**src/rtl/wide_alu_sequencer_pkg.sv**
```systemverilog
// Shared type definitions for the wide ALU sequencer: the 8-bit ALU opcode
// set, the wide opcode set accepted by the sequencer, and the sequencer
// state encoding.
package wide_alu_sequencer_pkg;

    // Opcodes understood by the 8-bit ALU sitting beside the sequencer.
    typedef enum logic [2:0] {
        ADD = 3'd0,
        AND = 3'd1,
        OR  = 3'd2,
        XOR = 3'd3,
        LSH = 3'd4,
        RSH = 3'd5
    } op_mne;

    // Wide opcodes; encodings outside this list are illegal.
    typedef enum logic [3:0] {
        W_ADD = 4'd0,
        W_SUB = 4'd1,
        W_AND = 4'd2,
        W_OR  = 4'd3,
        W_XOR = 4'd4,
        W_LSH = 4'd5,
        W_RSH = 4'd6,
        W_ROL = 4'd7,
        W_ROR = 4'd8
    } wide_op_t;

    typedef enum logic [1:0] {
        IDLE = 2'd0,
        RUN  = 2'd1,
        DONE = 2'd2
    } wseq_state_t;

    // Right-going shifts/rotates must start at the MSB byte so the bit
    // leaving each byte can enter the next lower one.
    function automatic logic msb_first(wide_op_t op);
        return (op == W_RSH) || (op == W_ROR);
    endfunction

endpackage

```
**src/rtl/wide_alu_sequencer_if.sv**
```systemverilog
// Bus between the wide ALU sequencer, its requester and the 8-bit ALU.
// The slave modport is the sequencer's view; master is the surrounding logic.
interface wide_alu_sequencer_if #(
    parameter int W      = 8,
    parameter int NBYTES = 2
) ();
    import wide_alu_sequencer_pkg::*;

    logic                  Start;
    wide_op_t              Op;
    logic [W*NBYTES-1:0]   OpA;
    logic [W*NBYTES-1:0]   OpB;
    logic [W-1:0]          AluA;
    logic [W-1:0]          AluB;
    op_mne                 AluOP;
    logic                  AluSCin;
    logic [W-1:0]          AluOut;
    logic                  AluSCout;
    logic                  AluZero;
    logic                  Busy;
    logic                  Done;
    logic                  Error;
    logic [W*NBYTES-1:0]   Result;
    logic                  CarryOut;
    logic                  ZeroOut;

    modport slave (
        input  Start, Op, OpA, OpB, AluOut, AluSCout, AluZero,
        output AluA, AluB, AluOP, AluSCin,
        output Busy, Done, Error, Result, CarryOut, ZeroOut
    );

    modport master (
        output Start, Op, OpA, OpB, AluOut, AluSCout, AluZero,
        input  AluA, AluB, AluOP, AluSCin,
        input  Busy, Done, Error, Result, CarryOut, ZeroOut
    );

endinterface

```
**src/rtl/wide_alu_sequencer.sv**
```systemverilog
// Wide ALU sequencer: latches one NBYTES-wide operation, walks the 8-bit ALU
// through it one byte per cycle chaining carry/shift bits, and reports the
// wide result with carry and zero flags on a one-cycle Done pulse.
// Optional feature macro: WIDE_ROTATE_EN makes ROL/ROR legal operations.
module wide_alu_sequencer
    import wide_alu_sequencer_pkg::*;
#(
    parameter int W      = 8,
    parameter int NBYTES = 2
) (
    input  logic                 Clk,
    input  logic                 Reset,
    wide_alu_sequencer_if.slave  bus
);

    localparam int IDXW = $clog2(NBYTES);
    localparam logic [IDXW-1:0] LAST_IDX = IDXW'(NBYTES - 1);

    wseq_state_t            state_q;
    wseq_state_t            state_d;
    logic [IDXW-1:0]        idx_q;
    wide_op_t               op_q;
    logic [W*NBYTES-1:0]    a_q;
    logic [W*NBYTES-1:0]    b_q;
    logic [W*NBYTES-1:0]    res_q;
    logic                   carry_q;
    logic                   zero_q;
    logic                   err_q;

    logic [IDXW-1:0]        pos;
    logic                   first;
    logic                   is_logic_op;
    logic [W-1:0]           a_byte;
    logic [W-1:0]           b_byte;
    logic [W-1:0]           alu_a;
    logic [W-1:0]           alu_b;
    op_mne                  alu_op;
    logic                   alu_scin;

    function automatic logic op_legal(wide_op_t op);
        case (op)
            W_ADD, W_SUB, W_AND, W_OR, W_XOR, W_LSH, W_RSH: return 1'b1;
`ifdef WIDE_ROTATE_EN
            W_ROL, W_ROR: return 1'b1;
`endif
            default: return 1'b0;
        endcase
    endfunction

    assign pos         = msb_first(op_q) ? (LAST_IDX - idx_q) : idx_q;
    assign first       = (idx_q == '0);
    assign is_logic_op = (op_q == W_AND) || (op_q == W_OR) || (op_q == W_XOR);
    assign a_byte      = a_q[pos*W +: W];
    assign b_byte      = b_q[pos*W +: W];

    // State register for the IDLE -> RUN -> DONE -> IDLE sequence.
    always_ff @(posedge Clk or negedge Reset) begin
        if (!Reset) begin
            state_q <= IDLE;
        end else begin
            state_q <= state_d;
        end
    end

    // Next state plus lowering of the current wide-op byte onto the ALU.
    always_comb begin
        state_d  = state_q;
        alu_a    = '0;
        alu_b    = '0;
        alu_op   = ADD;
        alu_scin = 1'b0;
        case (state_q)
            IDLE: begin
                if (bus.Start) begin
                    state_d = op_legal(bus.Op) ? RUN : DONE;
                end
            end
            RUN: begin
                if (idx_q == LAST_IDX) begin
                    state_d = DONE;
                end
                alu_a = a_byte;
                alu_b = b_byte;
                case (op_q)
                    W_ADD: begin
                        alu_op   = ADD;
                        alu_scin = first ? 1'b0 : carry_q;
                    end
                    W_SUB: begin
                        alu_op   = ADD;
                        alu_b    = ~b_byte;
                        alu_scin = first ? 1'b1 : carry_q;
                    end
                    W_AND: alu_op = AND;
                    W_OR:  alu_op = OR;
                    W_XOR: alu_op = XOR;
                    W_LSH: begin
                        alu_op   = LSH;
                        alu_scin = first ? 1'b0 : carry_q;
                    end
                    W_RSH: begin
                        alu_op   = RSH;
                        alu_scin = first ? 1'b0 : carry_q;
                    end
`ifdef WIDE_ROTATE_EN
                    W_ROL: begin
                        alu_op   = LSH;
                        alu_scin = first ? a_q[W*NBYTES-1] : carry_q;
                    end
                    W_ROR: begin
                        alu_op   = RSH;
                        alu_scin = first ? a_q[0] : carry_q;
                    end
`endif
                    default: ;
                endcase
            end
            DONE: state_d = IDLE;
            default: state_d = IDLE;
        endcase
    end

    // Operand capture on Start and per-byte collection of ALU results.
    always_ff @(posedge Clk or negedge Reset) begin
        if (!Reset) begin
            idx_q   <= '0;
            op_q    <= W_ADD;
            a_q     <= '0;
            b_q     <= '0;
            res_q   <= '0;
            carry_q <= 1'b0;
            zero_q  <= 1'b1;
            err_q   <= 1'b0;
        end else begin
            case (state_q)
                IDLE: begin
                    if (bus.Start) begin
                        idx_q   <= '0;
                        op_q    <= bus.Op;
                        a_q     <= bus.OpA;
                        b_q     <= bus.OpB;
                        res_q   <= '0;
                        carry_q <= 1'b0;
                        zero_q  <= 1'b1;
                        err_q   <= !op_legal(bus.Op);
                    end
                end
                RUN: begin
                    res_q[pos*W +: W] <= bus.AluOut;
                    carry_q           <= is_logic_op ? 1'b0 : bus.AluSCout;
                    zero_q            <= zero_q & bus.AluZero;
                    if (idx_q != LAST_IDX) begin
                        idx_q <= idx_q + 1'b1;
                    end
                end
                default: ;
            endcase
        end
    end

    assign bus.AluA     = alu_a;
    assign bus.AluB     = alu_b;
    assign bus.AluOP    = alu_op;
    assign bus.AluSCin  = alu_scin;
    assign bus.Busy     = (state_q != IDLE);
    assign bus.Done     = (state_q == DONE);
    assign bus.Error    = (state_q == DONE) && err_q;
    assign bus.Result   = res_q;
    assign bus.CarryOut = carry_q;
    assign bus.ZeroOut  = zero_q;

endmodule
```
**src/flat_wrapper.sv**
```systemverilog
// flat-port wrapper written by rule: the top's interface ports become plain ports
module wide_alu_sequencer_flat import wide_alu_sequencer_pkg::*;
#(
    parameter int W      = 8,
    parameter int NBYTES = 2
)
  (Clk, Reset, bus_Start, bus_Op, bus_OpA, bus_OpB, bus_AluOut, bus_AluSCout, bus_AluZero, bus_AluA, bus_AluB, bus_AluOP, bus_AluSCin, bus_Busy, bus_Done, bus_Error, bus_Result, bus_CarryOut, bus_ZeroOut);
  wide_alu_sequencer_if #(.W(W), .NBYTES(NBYTES)) bus_i ();
  input  logic Clk;
  input  logic Reset;
  input wire logic [$bits(bus_i.Start)-1:0] bus_Start;
  input wire logic [$bits(bus_i.Op)-1:0] bus_Op;
  input wire logic [$bits(bus_i.OpA)-1:0] bus_OpA;
  input wire logic [$bits(bus_i.OpB)-1:0] bus_OpB;
  input wire logic [$bits(bus_i.AluOut)-1:0] bus_AluOut;
  input wire logic [$bits(bus_i.AluSCout)-1:0] bus_AluSCout;
  input wire logic [$bits(bus_i.AluZero)-1:0] bus_AluZero;
  output wire logic [$bits(bus_i.AluA)-1:0] bus_AluA;
  output wire logic [$bits(bus_i.AluB)-1:0] bus_AluB;
  output wire logic [$bits(bus_i.AluOP)-1:0] bus_AluOP;
  output wire logic [$bits(bus_i.AluSCin)-1:0] bus_AluSCin;
  output wire logic [$bits(bus_i.Busy)-1:0] bus_Busy;
  output wire logic [$bits(bus_i.Done)-1:0] bus_Done;
  output wire logic [$bits(bus_i.Error)-1:0] bus_Error;
  output wire logic [$bits(bus_i.Result)-1:0] bus_Result;
  output wire logic [$bits(bus_i.CarryOut)-1:0] bus_CarryOut;
  output wire logic [$bits(bus_i.ZeroOut)-1:0] bus_ZeroOut;
  assign bus_i.Start = bus_Start;
  assign bus_i.Op = bus_Op;
  assign bus_i.OpA = bus_OpA;
  assign bus_i.OpB = bus_OpB;
  assign bus_i.AluOut = bus_AluOut;
  assign bus_i.AluSCout = bus_AluSCout;
  assign bus_i.AluZero = bus_AluZero;
  assign bus_AluA = bus_i.AluA;
  assign bus_AluB = bus_i.AluB;
  assign bus_AluOP = bus_i.AluOP;
  assign bus_AluSCin = bus_i.AluSCin;
  assign bus_Busy = bus_i.Busy;
  assign bus_Done = bus_i.Done;
  assign bus_Error = bus_i.Error;
  assign bus_Result = bus_i.Result;
  assign bus_CarryOut = bus_i.CarryOut;
  assign bus_ZeroOut = bus_i.ZeroOut;
  wide_alu_sequencer #(.W(W), .NBYTES(NBYTES)) u_core (.Clk(Clk), .Reset(Reset), .bus(bus_i));
endmodule
```
**config.mk**
```make
export PLATFORM = asap7
export DESIGN_NAME = wide_alu_sequencer_flat
export DESIGN_NICKNAME = d
export VERILOG_FILES = /design/src/rtl/wide_alu_sequencer_pkg.sv /design/src/rtl/wide_alu_sequencer_if.sv /design/src/rtl/wide_alu_sequencer.sv /design/src/flat_wrapper.sv
export SDC_FILE = /design/constraint.sdc
export NUM_CORES = 1
export LEC_CHECK = 0
export ABC_CLOCK_PERIOD_IN_PS = 240
export BUFFER_PORTS_ARGS = -buffer_cell BUFx2_ASAP7_75t_R
export CORE_ASPECT_RATIO = 1.4
export CORE_MARGIN = 1
export CORE_UTILIZATION = 57
export CORNER = BC
export CTS_BUF_LIST = BUFx4_ASAP7_75t_R BUFx8_ASAP7_75t_R
export DETAILED_ROUTE_END_ITERATION = 10
export PLACE_DENSITY = 0.9
export SLEW_MARGIN = 25
export SYNTH_ARGS = -nofsm -noshare
export SYNTH_HDL_FRONTEND = slang
export SYNTH_SLANG_ARGS = --single-unit
```
**constraint.sdc**
```tcl
# times in ps, capacitances in fF
create_clock -name Clk -period 240 [get_ports Clk]
set_input_delay 48 -clock Clk [delete_from_list [all_inputs] [get_ports Clk]]
set_output_delay 48 -clock Clk [all_outputs]
set_load 5 [all_outputs]
```
==> impl_results.rst, run 1 <==
.. list-table::
   :header-rows: 1

   * - Metric
     - Value
   * - Outcome
     - finished, violations left
   * - Count of antenna-violating nets left after detailed routing
     - 0
   * - Data arrival time of the critical path
     - 238 ps
   * - Initial cell density of the core
     - 0.584
   * - Final worst path period need
     - 286 ps
   * - Critical Path End Type
     - output pin
   * - Startpoint of the lowest-slack register-to-register path
     - u_core.idx_q$_DFFE_PN0P_
   * - Cell count of the worst reg-to-reg path
     - 6
   * - Yosys top cell area share
     - 0.422
   * - CTS tree
     - done
   * - Power per Cell Area
     - 37,400 nW/µm²
   * - Final Cell Area
     - 67.6 µm²
   * - Worst min path class
     - primary input to asynchronous set/reset pin
   * - Number of slew-limit violations in the final report
     - 0
   * - Cell total after placement
     - 591
   * - Number of remaining DRC errors
     - 0
   * - IO buf count
     - 89
   * - Die height
     - 13.3 µm
   * - Average wire per standard cell
     - 1.88 µm
   * - Cell type with the largest total area after synthesis
     - DFFASRHQNx1
   * - Layout Area Growth over Synthesis
     - 29.9%
   * - Worst vdd rail ir drop
     - 10.7 mV
   * - Leakage power total
     - 0.0359 µW
   * - Setup skew after layout
     - 2.26 ps
   * - CTS Sinks
     - 58
   * - Number of global-route vias before repair
     - 4,160
   * - Fraction of power consumed by sequential logic
     - 0.288
   * - Fin Hold WS
     - 9.37 ps
   * - Clock network latency to the later pin of the worst-skew pair
     - 46 ps
   * - Proportion of power drawn by combinational gates
     - 0.597
   * - Total routing usage reported by global routing
     - 0.110
   * - Final core utilization
     - 0.759
   * - Internal Power
     - 1400 µW
   * - Violations in the final reports
     - negative setup slack
   * - Setup repair after global routing missed its margin
     - true
   * - Buffer depth of the longest clock path
     - 2
   * - CTS Root Buffer Type
     - BUFx4
   * - Count of placed standard cells in the final layout, fillers left out
     - 624
   * - Fin nets
     - 586
   * - Level count of the clock H-tree
     - 3
   * - Total number of placement rows
     - 41
   * - Fraction of power consumed by the clock network
     - 0.115
   * - HPWL after detailed placement
     - 836 µm
   * - Most common library cell in the layout ignoring fill and taps
     - BUFx2
   * - Router iterations before antenna repair
     - 4
   * - Slew @ Worst Pin
     - 78.0 ps
   * - Net switching power
     - 1130 µW
   * - Count of cell types in the netlist
     - 31
   * - Mapped Avg Cell Area
     - 0.138 µm²
   * - Maximum number of pins on one net before global-route repair
     - 49
   * - Aggregate routed wire length
     - 1180 µm
   * - Count of boundary I/O pins
     - 90
   * - Remaining Overflow, GRT
     - 0
   * - Diode insertion count for antenna repair
     - 0
   * - Category of the critical setup timing path
     - register to output pin
   * - Detailed-route via count
     - 4,365
   * - Post-layout worst setup margin
     - -46.1 ps
   * - Placement-stage cell area
     - 62.9 µm²
   * - Synthesized instance count
     - 377
   * - Relative slew slack
     - 0.756
   * - Number of synthesis warnings
     - 1
   * - Crit Reg-Reg Endpoint
     - u_core.bus.Result[15]$_DFFE_PN0P_
   * - Setup violators final
     - 19
   * - Highest-count cells in the layout ignoring fill and taps
     - BUFx2, DFFASRHQNx1, TIEHIx1
   * - Floorplan die width
     - 10.1 µm
   * - Maximum fanout along the worst path
     - 15
   * - Placeable core region
     - 89.1 µm²
   * - Critical path required time
     - 192 ps
   * - CTS Buf Count
     - 9
   * - Final-report hold violation count
     - 0
   * - Proportion of total power due to net switching
     - 0.446
   * - Startpoint Class
     - register
   * - Max Cap Viol
     - 0
   * - Post-synthesis sequential element count
     - 58
   * - Max Freq
     - 3500 MHz
   * - Iter 0 DRT Violations
     - 109
   * - Post-route fraction of the period consumed by the critical path
     - 1.19
   * - Full die area
     - 134 µm²
   * - Clock slew seen by the registers of the worst setup and hold paths
     - 15 ps
   * - Ranking of synthesized cells by area
     - DFFASRHQNx1, OR4x1, AO21x1, NOR2x1, AOI21x1
   * - Cell area after synthesis
     - 52.1 µm²
   * - Post-synthesis sequential area ratio
     - 0.422
   * - Post-detailed-route via-to-cell ratio
     - 7.00
   * - Global-route wire length before repair
     - 1880 µm
   * - Final RePlAce weighted congestion
     - 0.559
   * - R2R setup slack
     - 14 ps
   * - Fraction of layout cells with a size suffix above 1
     - 0.347
==> final cells by class <==
| cell class | instances | area [µm²] |
|---|---|---|
| timing repair buffer | 128 | 11.9 |
| fill | 420 | 21.5 |
| tap | 82 | 2.39 |
| tie | 58 | 2.54 |
| clock inverter | 4 | 0.292 |
| sequential | 58 | 22.0 |
| multi-input combinational | 245 | 25.4 |
| inverter | 37 | 1.71 |
| clock buffer | 12 | 1.44 |
==> synth_stat cells <==
cell	instances
TIEHIx1	1
INVx5	1
OR3x1	2
NOR2x1	31
AOI211x1	8
AND2x2	9
AND4x2	4
BUFx2	24
OR4x2	1
AO32x1	1
BUFx6f	6
BUFx3	6
NAND2x2	1
OR4x1	56
NOR3x1	1
AND3x2	1
DFFASRHQNx1	58
INVx2	2
AND3x1	8
AND4x1	18
AO21x1	40
XOR2x2	1
OA211x2	5
OR3x2	1
OAI21x1	17
NOR2x2	3
AOI21x1	17
NAND2x1	6
INVx1	34
BUFx4f	2
OA21x2	12
==> worst max-delay path, stage by stage (launching register included) <==
cell,delay (ps)
DFFASRHQNx1,53
INVx5,10
AND4x2,30
BUFx6f,17
BUFx12f,15
OR4x1,14
AOI21x1,7
OR4x1,25
BUFx3,18
==> how the worst max path moves through the flow <==
stage / from / end / slack [ps]
global placement: u_core.op_q[2]$_DFFE_PN0P_ / bus_AluA[7] / 4
floorplan: u_core.op_q[0]$_DFFE_PN0P_ / bus_AluA[0] / 10
detailed placement: u_core.op_q[2]$_DFFE_PN0P_ / bus_AluA[2] / 3
global route: u_core.op_q[0]$_DFFE_PN0P_ / bus_AluB[4] / -52
CTS: u_core.op_q[0]$_DFFE_PN0P_ / bus_AluB[4] / -45
finish: u_core.op_q[0]$_DFFE_PN0P_ / bus_AluB[6] / -46
==> registers in the layout (all words and copies together) (netlist names) <==
register,flops
u_core.a_q,16
u_core.b_q,16
u_core.bus.Result,16
u_core.op_q,4
u_core.state_q,2
u_core.bus.CarryOut,1
u_core.bus.ZeroOut,1
u_core.err_q,1
u_core.idx_q,1
==> metrics by stage <==
stage	total power, µW	setup slack [ps]	setup TNS, ps
global route	2600	-51.8	-839
global placement	2070	4.49	0
finish	2530	-46.1	-717
detailed placement	2090	2.64	0
CTS	2510	-45.1	-705
floorplan	1850	10.1	0
==> power groups by stage <==
stage                     sequential (µW)  combinational, µW  clock, µW
after detailed placement              733               1360          0
final                                 728               1510        292
after global routing                  737               1560        305
after CTS                             725               1500        293
after floorplan                       698               1150          0
after global placement                727               1340          0
==> per-layer routing <==
metal | wire (µm) | vias to the layer above | track usage | part of all wire
M4 | 141 | 86 | 0.0403 | 0.12
M5 | 72 | 0 | 0.0532 | 0.061
M1 | - | 1610 | - | -
M6 | 0 | 0 | 0 | 0
M2 | 349 | 2299 | 0.221 | 0.30
M3 | 611 | 370 | 0.226 | 0.52
M7 | 0 | - | 0 | 0
==> cell families after synthesis <==
group	count (synthesis)	share of synthesized area
flip-flops	58	0.422
XOR/XNOR	1	0.00308
buffers and inverters	75	0.0978
other	1	0.000840
AO/OA/AOI/OAI	100	0.207
AND/OR/NAND/NOR	142	0.269
==> repair_timing <==
item	CTS	global route
cloned	4	0
hold buffers	0	0
resized for setup	40	0
pin swaps	35	20
endpoints found under the setup margin	19	19
setup buffers	12	2
Power figures use the tool's default switching activity.
==> run 2: changes to the inputs <==
ABC_CLOCK_PERIOD_IN_PS = 350   (was 240)
CORE_UTILIZATION = 61   (was 57)
PLACE_DENSITY = 0.95   (was 0.9)
clock period = 350 ps   (was 240 ps; I/O delays follow)
==> impl_results.rst, run 2 (synthesis gave the netlist of run 1 again) <==
.. list-table::
   :header-rows: 1

   * - Metric
     - Value
   * - Outcome
     - complete, no violations
   * - Number of global-route vias before repair
     - 3,957
   * - CTS Root Buffer Type
     - BUFx4
   * - Highest-count cells in the layout ignoring fill and taps
     - BUFx2, DFFASRHQNx1, TIEHIx1
   * - Iter 0 DRT Violations
     - 76
   * - Overall power consumption
     - 1570 µW
   * - Remaining Overflow, GRT
     - 0
   * - Filler instances
     - 408
   * - Bufs and invs on worst path
     - 2
   * - Relative slew slack
     - 0.614
   * - Category of the critical setup timing path
     - register to output pin
   * - Setup skew after layout
     - 2.52 ps
   * - Max Freq
     - 2900 MHz
   * - Router iterations before antenna repair
     - 4
   * - Final worst path period need
     - 345 ps
   * - Level count of the clock H-tree
     - 3
   * - Buffer depth of the longest clock path
     - 2
   * - Worst min path class
     - primary input to register
   * - Net switching power
     - 726 µW
   * - Critical Path Stages
     - 6
   * - Routed M2 length
     - 321 µm
   * - Full die area
     - 127 µm²
   * - Number of slew-limit violations in the final report
     - 0
   * - IO buf count
     - 89
   * - Initial cell density of the core
     - 0.620
   * - Slew @ Worst Pin
     - 124 ps
   * - Worst vdd rail ir drop
     - 6.23 mV
   * - Fraction of layout cells with a size suffix above 1
     - 0.303
   * - Post-detailed-route via-to-cell ratio
     - 7.11
   * - Fin nets
     - 552
   * - Average wire per standard cell
     - 1.88 µm
   * - Power per Cell Area
     - 25,100 nW/µm²
   * - Final RePlAce weighted congestion
     - 0.552
   * - Die height
     - 12.9 µm
   * - Diode insertion count for antenna repair
     - 0
   * - Detailed-route via count
     - 4,181
   * - Fin Hold WS
     - 36.1 ps
   * - Startpoint Class
     - register
   * - Placement-stage cell area
     - 60.6 µm²
   * - Setup slack at placement
     - 50.1 ps
   * - Final-report hold violation count
     - 0
   * - Internal Power
     - 839 µW
   * - Setup violators final
     - 0
   * - Layout Area Growth over Synthesis
     - 20.1%
   * - Aggregate routed wire length
     - 1110 µm
   * - Total number of placement rows
     - 40
   * - Fraction of power consumed by the clock network
     - 0.130
   * - Largest stage delay on the critical path
     - 64 ps
   * - Cell with the largest stage delay on the worst path
     - DFFASRHQNx1
   * - CTS tree
     - done
   * - Total routing usage reported by global routing
     - 0.109
   * - Most used cell, CP
     - OR4x1
   * - Critical path required time
     - 280 ps
   * - Cell type group with the largest total delay on the critical path
     - simple AND/OR/NAND/NOR gates
   * - M3 Wirelength
     - 601 µm
   * - Number of remaining DRC errors
     - 0
   * - Max Cap Viol
     - 0
   * - CTS Buf Count
     - 9
   * - Maximum number of pins on one net before global-route repair
     - 52
   * - Count of boundary I/O pins
     - 90
   * - HPWL after detailed placement
     - 794 µm
   * - Critical path, cell by cell
     - AND4x2 -> BUFx6f -> OR4x1 -> AOI21x1 -> OR4x1 -> BUFx2
   * - Data arrival time of the critical path
     - 275 ps
   * - Critical Path End Type
     - output pin
   * - Post-route setup TNS
     - 0 ps
   * - CTS Sinks
     - 58
   * - Count of antenna-violating nets left after detailed routing
     - 0
   * - Final Cell Area
     - 62.5 µm²
   * - Post-route fraction of the period consumed by the critical path
     - 0.986
   * - Depth of the worst hold-timing path
     - 2
   * - Proportion of power drawn by combinational gates
     - 0.542
   * - Clock network latency to the later pin of the worst-skew pair
     - 45 ps
   * - Maximum fanout along the worst path
     - 31
   * - Proportion of total power due to net switching
     - 0.464
   * - Cell count of the worst reg-to-reg path
     - 4
   * - Most common library cell in the layout ignoring fill and taps
     - BUFx2
   * - Global-route wire length before repair
     - 1810 µm
   * - Setup repair after global routing missed its margin
     - false
   * - Leakage power total
     - 0.0298 µW
   * - Floorplan die width
     - 9.81 µm
   * - Post-layout worst setup margin
     - 4.90 ps
   * - Clock slew seen by the registers of the worst setup and hold paths
     - 15 ps
   * - Total length of routed M4 wires
     - 123 µm
   * - Placeable core region
     - 84.0 µm²
   * - Fraction of power consumed by sequential logic
     - 0.328
==> run 2: changes by cell type in the layout (fill, tap and decap cells not counted), moves of 2 or more <==
cell     previous run  this run
BUFx4               9        11
BUFx2              70        89
INVx3               2         0
BUFx12f             3         0
BUFx6f             14         2
AND2x2              7         9
BUFx3              40         5
AND2x4              2         0
==> run 2: final cells by class <==
| class | instances | area [µm²] | share of cell area |
|---|---|---|---|
| multi-input combinational | 243 | 24.9 | 0.399 |
| timing repair buffer | 96 | 7.22 | 0.115 |
| tie | 58 | 2.54 | 0.0406 |
| tap | 80 | 2.33 | 0.0373 |
| clock inverter | 2 | 0.117 | 0.00187 |
| inverter | 37 | 1.71 | 0.0273 |
| clock buffer | 14 | 1.65 | 0.0264 |
| sequential | 58 | 22.0 | 0.352 |
==> run 2: worst paths after layout <==
path | startpoint | slack, ps | endpoint
max in group asynchronous | Reset | 237 | u_core.a_q[3]$_DFFE_PN0P_
worst max-delay path | u_core.op_q[3]$_DFFE_PN0P_ | 5 | bus_AluB[3]
min in group asynchronous | Reset | 37 | u_core.b_q[9]$_DFFE_PN0P_
worst max register to register | u_core.state_q[1]$_DFFE_PN0P_ | 110 | u_core.b_q[1]$_DFFE_PN0P_
worst min-delay path | bus_OpA[6] | 36 | u_core.a_q[6]$_DFFE_PN0P_
worst min register to register | u_core.err_q$_DFFE_PN0P_ | 41 | u_core.err_q$_DFFE_PN0P_
==> run 2: power groups by stage <==
stage	clock [µW]	sequential, µW	combinational [µW]
after global placement	0	518	823
after detailed placement	0	522	837
final	203	514	848
after CTS	204	513	846
after floorplan	0	479	789
after global routing	213	522	881
==> run 2: per-layer routing <==
metal	GRT usage	vias up	part of all wire
M7	0	-	0
M6	0	0	0
M5	0.0427	0	0.052
M4	0.0400	77	0.11
M3	0.234	351	0.54
M2	0.220	2215	0.29
M1	-	1538	-
==> run 2: stage by stage <==
| stage | util | cells |
|---|---|---|
| CTS | 0.744 | 588 |
| global placement | 0.722 | 571 |
| global route | 0.744 | 588 |
| detailed placement | 0.722 | 571 |
| finish | 0.744 | 588 |
| floorplan | - | 434 |
==> run 2: repair_timing <==
item | CTS | global route
pin swaps | 0 | 1
setup buffers | 1 | 0
setup endpoints to repair | 1 | 1
gates resized for setup | 0 | 0
hold buffers | 0 | 0
